## src/rtl/tlc5920_rx.sv

```systemverilog
// Oversampling receiver for the tlc5920 LED-bar bus: rebuilds row words, assembles frames, flags framing errors.
// Optional feature macro TLC5920_RX_BLANK_EN: blank_i discards latches and clears the partially assembled frame.
module tlc5920_rx #(
  parameter int g_rows    = 4,
  parameter int g_bits    = 32,
  parameter int g_timeout = 1023
) (
  input  logic                     clk,
  input  logic                     rstn,
  input  logic                     sclk_i,
  input  logic                     sin_i,
  input  logic                     latch_i,
  input  logic                     blank_i,
  input  logic [2:0]               csel_ib3,
  output logic [g_rows*g_bits-1:0] ledData_ob,
  output logic                     frame_valid_o,
  output logic                     err_o,
  output logic [7:0]               err_cnt_ob8
);
  localparam int CntW = $clog2(g_bits + 2);
  localparam int TmoW = $clog2(g_timeout + 1);
  localparam logic [CntW-1:0] BitsFull = CntW'(g_bits);
  localparam logic [CntW-1:0] BitsOvf  = CntW'(g_bits + 1);
  localparam logic [TmoW-1:0] TmoLast  = TmoW'(g_timeout - 1);
  localparam logic [3:0]      RowsLim  = 4'(g_rows);

  typedef enum logic [1:0] {S_IDLE, S_SHIFT, S_OVERRUN} state_t;

  // Synchroniser vector layout: {csel[2:0], blank, latch, sin, sclk}
  logic [6:0] bus_raw, sync1, sync2;
  logic [2:0] edge_q;
  logic       sclk_ev, latch_ev, sin_q, blank_q, blank_ev;
  logic [2:0] csel_q;

  assign bus_raw = {csel_ib3, blank_i, latch_i, sin_i, sclk_i};

  // NOTE: non-blocking assignments make every stage sample the previous cycle's value, forming a true pipeline.
  always_ff @(posedge clk or negedge rstn) begin
    if (!rstn) begin
      sync1    <= '0;
      sync2    <= '0;
      edge_q   <= '0;
      sclk_ev  <= 1'b0;
      latch_ev <= 1'b0;
      blank_ev <= 1'b0;
      sin_q    <= 1'b0;
      blank_q  <= 1'b0;
      csel_q   <= '0;
    end else begin
      sync1    <= bus_raw;
      sync2    <= sync1;
      edge_q   <= {sync2[3], sync2[2], sync2[0]};
      sclk_ev  <= sync2[0] & ~edge_q[0];
      latch_ev <= sync2[2] & ~edge_q[1];
      blank_ev <= sync2[3] & ~edge_q[2];
      sin_q    <= sync2[1];
      blank_q  <= sync2[3];
      csel_q   <= sync2[6:4];
    end
  end

  logic blank_drop, blank_clr;
`ifdef TLC5920_RX_BLANK_EN
  assign blank_drop = blank_q;
  assign blank_clr  = blank_ev;
`else
  logic blank_unused;
  assign blank_unused = blank_q ^ blank_ev;
  assign blank_drop   = 1'b0;
  assign blank_clr    = 1'b0;
`endif

  state_t                   state_q, state_d;
  logic [g_bits-1:0]        shift_q;
  logic [CntW-1:0]          bit_cnt;
  logic [TmoW-1:0]          idle_cnt;
  logic [g_rows-1:0]        row_mask, mask_set;
  logic [g_rows*g_bits-1:0] staging, staging_nx;
  logic                     tmo_hit, do_shift, cnt_clr, row_wr, err_set, frame_done;

  assign tmo_hit = (state_q == S_SHIFT) && !sclk_ev && (idle_cnt == TmoLast);

  always_ff @(posedge clk or negedge rstn) begin
    if (!rstn) state_q <= S_IDLE;
    else       state_q <= state_d;
  end

  // A latch edge wins over a coincident sclk edge.
  always_comb begin
    state_d = state_q;
    if (latch_ev) begin
      state_d = S_IDLE;
    end else begin
      case (state_q)
        S_IDLE:  if (sclk_ev) state_d = S_SHIFT;
        S_SHIFT: begin
          if (sclk_ev && bit_cnt == BitsFull) state_d = S_OVERRUN;
          else if (tmo_hit)                   state_d = S_IDLE;
        end
        default: state_d = state_q;
      endcase
    end
  end

  // NOTE: every output of this block gets a default first so no path infers a latch.
  always_comb begin
    do_shift = 1'b0;
    cnt_clr  = 1'b0;
    row_wr   = 1'b0;
    err_set  = 1'b0;
    if (latch_ev) begin
      cnt_clr = 1'b1;
      if (state_q != S_OVERRUN) begin
        if (bit_cnt != BitsFull)               err_set = 1'b1;
        else if (!blank_drop) begin
          if ({1'b0, csel_q} >= RowsLim)       err_set = 1'b1;
          else                                 row_wr  = 1'b1;
        end
      end
    end else if (sclk_ev && state_q != S_OVERRUN) begin
      do_shift = 1'b1;
      err_set  = (bit_cnt == BitsFull);
    end else if (tmo_hit) begin
      err_set = 1'b1;
      cnt_clr = 1'b1;
    end
  end

  always_comb begin
    staging_nx = staging;
    mask_set   = row_mask | (g_rows'(1) << csel_q);
    if (row_wr) staging_nx[int'(csel_q)*g_bits +: g_bits] = shift_q;
    frame_done = row_wr && (&mask_set);
  end

  // NOTE: the staging store is reset explicitly so a frame never exposes power-up garbage.
  always_ff @(posedge clk or negedge rstn) begin
    if (!rstn) begin
      shift_q       <= '0;
      bit_cnt       <= '0;
      idle_cnt      <= '0;
      row_mask      <= '0;
      staging       <= '0;
      ledData_ob    <= '0;
      frame_valid_o <= 1'b0;
      err_o         <= 1'b0;
      err_cnt_ob8   <= '0;
    end else begin
      frame_valid_o <= frame_done;
      err_o         <= err_set;
      if (err_set && err_cnt_ob8 != 8'hFF) err_cnt_ob8 <= err_cnt_ob8 + 8'd1;

      if (cnt_clr) begin
        bit_cnt <= '0;
      end else if (do_shift) begin
        if (bit_cnt < BitsFull) begin
          shift_q <= {shift_q[g_bits-2:0], sin_q};
          bit_cnt <= bit_cnt + CntW'(1);
        end else begin
          bit_cnt <= BitsOvf;
        end
      end

      if (state_q != S_SHIFT || sclk_ev || latch_ev) idle_cnt <= '0;
      else                                           idle_cnt <= idle_cnt + TmoW'(1);

      staging <= staging_nx;
      if (frame_done) ledData_ob <= staging_nx;
      if (row_wr)     row_mask   <= frame_done ? '0 : mask_set;
      if (blank_clr)  row_mask   <= '0;
    end
  end
endmodule
```

## config.mk

```make
export PLATFORM = asap7
export DESIGN_NAME = tlc5920_rx
export DESIGN_NICKNAME = d
export VERILOG_FILES = /design/src/rtl/tlc5920_rx.sv
export SDC_FILE = /design/constraint.sdc
export NUM_CORES = 1
export LEC_CHECK = 0
export BUFFER_PORTS_ARGS = -buffer_cell BUFx2_ASAP7_75t_R
export CAP_MARGIN = 10
export CORE_MARGIN = 1
export CORE_UTILIZATION = 55
export CORNER = TC
export CTS_CLUSTER_DIAMETER = 10
export DETAILED_ROUTE_END_ITERATION = 6
export PLACE_DENSITY = 0.79
export SKIP_LAST_GASP = 1
export SLEW_MARGIN = 15
export SYNTH_ARGS = -nofsm -noshare
export SYNTH_HDL_FRONTEND = slang
export SYNTH_SLANG_ARGS = --single-unit
```

## constraint.sdc

```tcl
# times in ps, capacitances in fF
create_clock -name clk -period 321 [get_ports clk]
set_input_delay 16.05 -clock clk [delete_from_list [all_inputs] [get_ports clk]]
set_output_delay 16.05 -clock clk [all_outputs]
set_load 10 [all_outputs]
```

==> impl_table.tex <==
\begin{tabular}{lr}
\hline
Metric & Value \\
\hline
\multicolumn{2}{l}{\textbf{Clock network}} \\
\quad Root buffer cell & BUFx4\_ASAP7\_75t\_R \\
\quad Clock latency on the worst-skew pair & just over 100 ps \\
\quad CTS max path bufs & 3 \\
\quad Clock-pin slew on the worst setup and hold paths & between 15 and 20 ps \\
\quad TritonCTS clock tree & done \\
\quad H-tree lvl count & 2 \\
\quad Clk sink count & 340 \\
\quad Clock buffers created by TritonCTS & 41 \\
\multicolumn{2}{l}{\textbf{Timing}} \\
\quad Slew at the pin closest to its max-slew limit & around 180 ps \\
\quad Setup repair after global routing missed its margin & yes \\
\quad FMAX & around 3000 MHz \\
\quad Post-route setup slack & -6.98 ps \\
\quad Final period demand of the worst path & 328 ps \\
\quad Post-route fraction of the period consumed by the critical path & 102\% \\
\quad Final clock skew & 8.64 ps \\
\quad Max-slew violation count & 0 \\
\quad Final hold vios & 0 \\
\quad Slew margin rel. & a little under half \\
\quad Post-Route Hold Slack & 13.9 ps \\
\quad Total setup violations reported at the end of the flow & 31 \\
\multicolumn{2}{l}{\textbf{Detailed routing}} \\
\quad Detailed-routing wirelength on M2 & roughly 1700 um \\
\quad Routed Wire Length & approximately 5100 um \\
\quad M3 wire len & 2720 um \\
\quad Overall via count from detail\_route & 16,100 \\
\quad Post-detailed-route wirelength per cell & around 2.3 um \\
\quad Pre-Repair DR Iteration Count & 4 \\
\quad Violation count after the first detailed-routing iteration & a little over 500 \\
\quad Mean number of vias per cell & roughly 7.3 \\
\quad M4 Wirelength & $\sim$600 um \\
\quad Final ANT Viol Nets & 0 \\
\quad DRC violation count after routing & 0 \\
\multicolumn{2}{l}{\textbf{Outcome}} \\
\quad Violated checks & setup timing \\
\quad Outcome & complete, but fails checks \\
\multicolumn{2}{l}{\textbf{Worst setup path}} \\
\quad Data arrival time of the worst path & 408 ps \\
\quad Path type of the worst setup path & reg2reg \\
\quad Most common cell on crit path & AO31x2\_ASAP7\_75t\_R \\
\quad Crit-path leading delay family & compound AO/OA/AOI/OAI gates \\
\quad Slowest stage cell, crit path & DFFASRHQNx1\_ASAP7\_75t\_R \\
\quad Setup slack of the most critical reg-to-reg path & -7 ps \\
\quad Critical path buffers and inverters & 3 \\
\quad Critical path data required time & approximately 400 ps \\
\quad Crit-path max FO & 40 \\
\quad Element type at the critical path end & register \\
\quad Slowest Stage Delay on Critical Path & about 75 ps \\
\quad Kind of start point of the critical path & register \\
\quad Critical path, cell by cell & BUFx3, INVx2, AO31x2, AO21x2, BUFx12f, AO31x2, OA21x2 \\
\multicolumn{2}{l}{\textbf{Synthesis}} \\
\quad Number of storage elements in the synthesis netlist & between 300 and 400 \\
\quad Mean post-synth cell area & 0.164 um2 \\
\quad Instance count of the mapped netlist & $\sim$1,500 \\
\quad Unique cell type count in the Yosys netlist & 37 \\
\quad Post-synthesis cell area & 245 um2 \\
\quad Most used DFF post-synth & DFFASRHQNx1\_ASAP7\_75t\_R \\
\quad Post-synth top area share & $\sim$53\% \\
\quad Dominant cell type by area after synthesis & DFFASRHQNx1\_ASAP7\_75t\_R \\
\quad Biggest area contributors in the synthesized netlist & DFFASRHQNx1\_ASAP7\_75t\_R 53\%, OA21x2\_ASAP7\_75t\_R 13\%, AO31x2\_ASAP7\_75t\_R 12\% \\
\quad Number of warnings reported in the yosys synthesis log & 1 \\
\quad Proportion of synthesized chip area in sequential cells & 52.6\% \\
\quad Fraction of registers with async set/reset & 100\% \\
\multicolumn{2}{l}{\textbf{Global route}} \\
\quad First-pass GRT wire length & about 7900 um \\
\quad Maximum number of pins on one net before global-route repair & 72 \\
\quad Vias in the first global route & approximately 15,000 \\
\quad GRT Util Overall & around 11\% \\
\quad Overflow left after global routing & 0 \\
\multicolumn{2}{l}{\textbf{Place}} \\
\quad Routability cong. & between 0.5 and 0.6 \\
\quad Number of buffers inserted by port buffering & $\sim$150 \\
\quad Final HPWL DP & 3370 um \\
\quad Total placed cells including tap cells & approximately 2,100 \\
\quad Post-DP Area & between 200 and 300 um2 \\
\multicolumn{2}{l}{\textbf{Pwr}} \\
\quad Maximum ir drop on the vdd rail & $\sim$3.3 mV \\
\quad PD cells & between 7000 and 8000 nW/um2 \\
\quad Static Leakage & 226 nW \\
\multicolumn{2}{l}{\textbf{Die}} \\
\quad Vertical die dimension & approximately 23 um \\
\quad Horiz. Die Dim & approximately 23 um \\
\quad Ports placed on the boundary & roughly 150 \\
\quad Area of the die & 533 um2 \\
\quad Core Area & 438 um2 \\
\quad Row Count & 77 \\
\quad Effective utilization at floorplan & 55.9\% \\
\multicolumn{2}{l}{\textbf{Cells and area}} \\
\quad Diode count & 0 \\
\quad Fraction of final layout cells sized beyond drive strength 1 & around 40\% \\
\quad Finished Layout Cells & roughly 2,200 \\
\quad Post-route cell area & $\sim$290 um2 \\
\quad Number of nets at the end of the flow & around 2,000 \\
\quad Layout-stage area growth over the synthesis result & 17.5\% \\
\quad \# fillers & $\sim$2,100 \\
\multicolumn{2}{l}{\textbf{Worst hold path}} \\
\quad Worst min-delay path category & in2async \\
\multicolumn{2}{l}{\textbf{Job}} \\
\quad Max-Cap Viols & 0 \\
\hline
\end{tabular}
==> layer usage <==
layer | global-route usage (%) | up-vias | part of all wire (%)
M1 | - | 5698 | -
M2 | 26.2 | 8955 | 32
M3 | 24.6 | 1252 | 53
M4 | 2.48 | 173 | 12
M5 | 2.49 | 0 | 2.8
M6 | 0 | 0 | 0
M7 | 0 | - | 0
==> flip-flops by register name (all words and copies together) (netlist names) <==
register,flops
shift_q,32
row_mask,4
sclk_ev,1
sync2,6
frame_valid_o,1
sin_q,1
idle_cnt,10
csel_q,3
err_o,1
err_cnt_ob8,8
sync1,6
edge_q,2
ledData_ob,128
latch_ev,1
state_q,2
staging,128
bit_cnt,6
==> cell usage in the layout, fill, tap and decap left out, types with 2 or more instances in the layout <==
cell	instances
DFFASRHQNx1_ASAP7_75t_R	340
TIEHIx1_ASAP7_75t_R	340
INVx1_ASAP7_75t_R	325
OA21x2_ASAP7_75t_R	302
BUFx2_ASAP7_75t_R	194
OR4x1_ASAP7_75t_R	134
AO31x2_ASAP7_75t_R	129
BUFx8_ASAP7_75t_R	55
BUFx3_ASAP7_75t_R	50
NAND2x1_ASAP7_75t_R	43
BUFx6f_ASAP7_75t_R	25
AND3x1_ASAP7_75t_R	12
AND2x2_ASAP7_75t_R	9
BUFx10_ASAP7_75t_R	9
AND4x1_ASAP7_75t_R	8
OR3x1_ASAP7_75t_R	6
NOR2x1_ASAP7_75t_R	6
OA211x2_ASAP7_75t_R	6
OR2x2_ASAP7_75t_R	5
OAI21x1_ASAP7_75t_R	5
AND5x2_ASAP7_75t_R	5
XNOR2x2_ASAP7_75t_R	5
BUFx4_ASAP7_75t_R	5
AOI21x1_ASAP7_75t_R	4
INVx2_ASAP7_75t_R	3
AO21x2_ASAP7_75t_R	3
INVx3_ASAP7_75t_R	3
AO21x1_ASAP7_75t_R	3
NOR3x1_ASAP7_75t_R	2
AO22x1_ASAP7_75t_R	2
BUFx24_ASAP7_75t_R	2
==> worst paths after layout <==
kind | from | to | depth (start not counted)
max | csel_q[1] | ledData_ob[83] | 7
max reg2reg | csel_q[1] | ledData_ob[83] | 7
max in group asynchronous | rstn | sync2[2] | 7
min in group clk | sin_i | sync1[1] | 7
min reg2reg | sync2[6] | csel_q[2] | 1
min | rstn | ledData_ob[125] | 6
==> timing repair <==
item,4_1_cts,5_1_grt
endpoints found under the hold margin,195,0
setup buffers,0,11
setup endpoints to repair,0,132
hold buffers,42,0
==> Yosys cell counts (8+ instances only) <==
| cell type | count |
|---|---|
| DFFASRHQNx1_ASAP7_75t_R | 340 |
| INVx1_ASAP7_75t_R | 328 |
| OA21x2_ASAP7_75t_R | 302 |
| OR4x1_ASAP7_75t_R | 134 |
| AO31x2_ASAP7_75t_R | 129 |
| BUFx2_ASAP7_75t_R | 72 |
| NAND2x1_ASAP7_75t_R | 43 |
| BUFx3_ASAP7_75t_R | 32 |
| AND3x1_ASAP7_75t_R | 12 |
| BUFx12f_ASAP7_75t_R | 11 |
| AND2x2_ASAP7_75t_R | 9 |
| BUFx6f_ASAP7_75t_R | 9 |
| AND4x1_ASAP7_75t_R | 8 |
==> through the flow <==
stage / total power [mW] / util (%) / setup WS, ps / setup TNS [ps]
4_1_cts: 2.23 / 65.3 / 1.72 / 0
3_3_place_gp: 1.14 / 62.0 / 13.3 / 0
2_1_floorplan: 1.07 / - / 3.62 / 0
5_1_grt: 2.29 / 65.7 / -9.71 / -286
3_5_place_dp: 1.15 / 62.0 / 6.90 / 0
6_report: 2.23 / 65.7 / -6.98 / -79.0
==> power by group <==
part / switching, mW / internal [mW] / leakage, nW
clock network: 0.445 / 0.640 / 14.8
logic: 0.209 / 0.0928 / 161
registers: 0.0382 / 0.806 / 50.2
==> cell type report <==
type / instances / area (um2) / share of cell area, %
multi-input combinational: 698 / 89.1 / 31.0
clock inverter: 3 / 0.233 / 0.0811
clock buffer: 69 / 10.9 / 3.78
timing repair buffer: 273 / 24.7 / 8.59
tie: 340 / 14.9 / 5.17
inverter: 329 / 14.5 / 5.03
sequential: 340 / 129 / 44.8
tap: 154 / 4.49 / 1.56
==> worst reg2reg max path, stage delays in order (launching register included) <==
cell	delay [ps]
DFFASRHQNx1_ASAP7_75t_R	75
BUFx3_ASAP7_75t_R	31
INVx2_ASAP7_75t_R	11
AO31x2_ASAP7_75t_R	23
AO21x2_ASAP7_75t_R	32
BUFx12f_ASAP7_75t_R	26
AO31x2_ASAP7_75t_R	88
OA21x2_ASAP7_75t_R	22
==> cell families (layout without fill, tap and decap cells) <==
group | count (synthesis) | after routing | share of synthesized area, %
buffers and inverters | 456 | 674 | 11.0
other | 1 | 340 | 0.0179
DFF | 340 | 340 | 52.6
and+or+nand+nor | 235 | 235 | 9.80
AOI/OAI and AO/OA | 457 | 457 | 26.1
xor gates and xnor gates | 6 | 6 | 0.393
(Power assumes the default switching activity.)
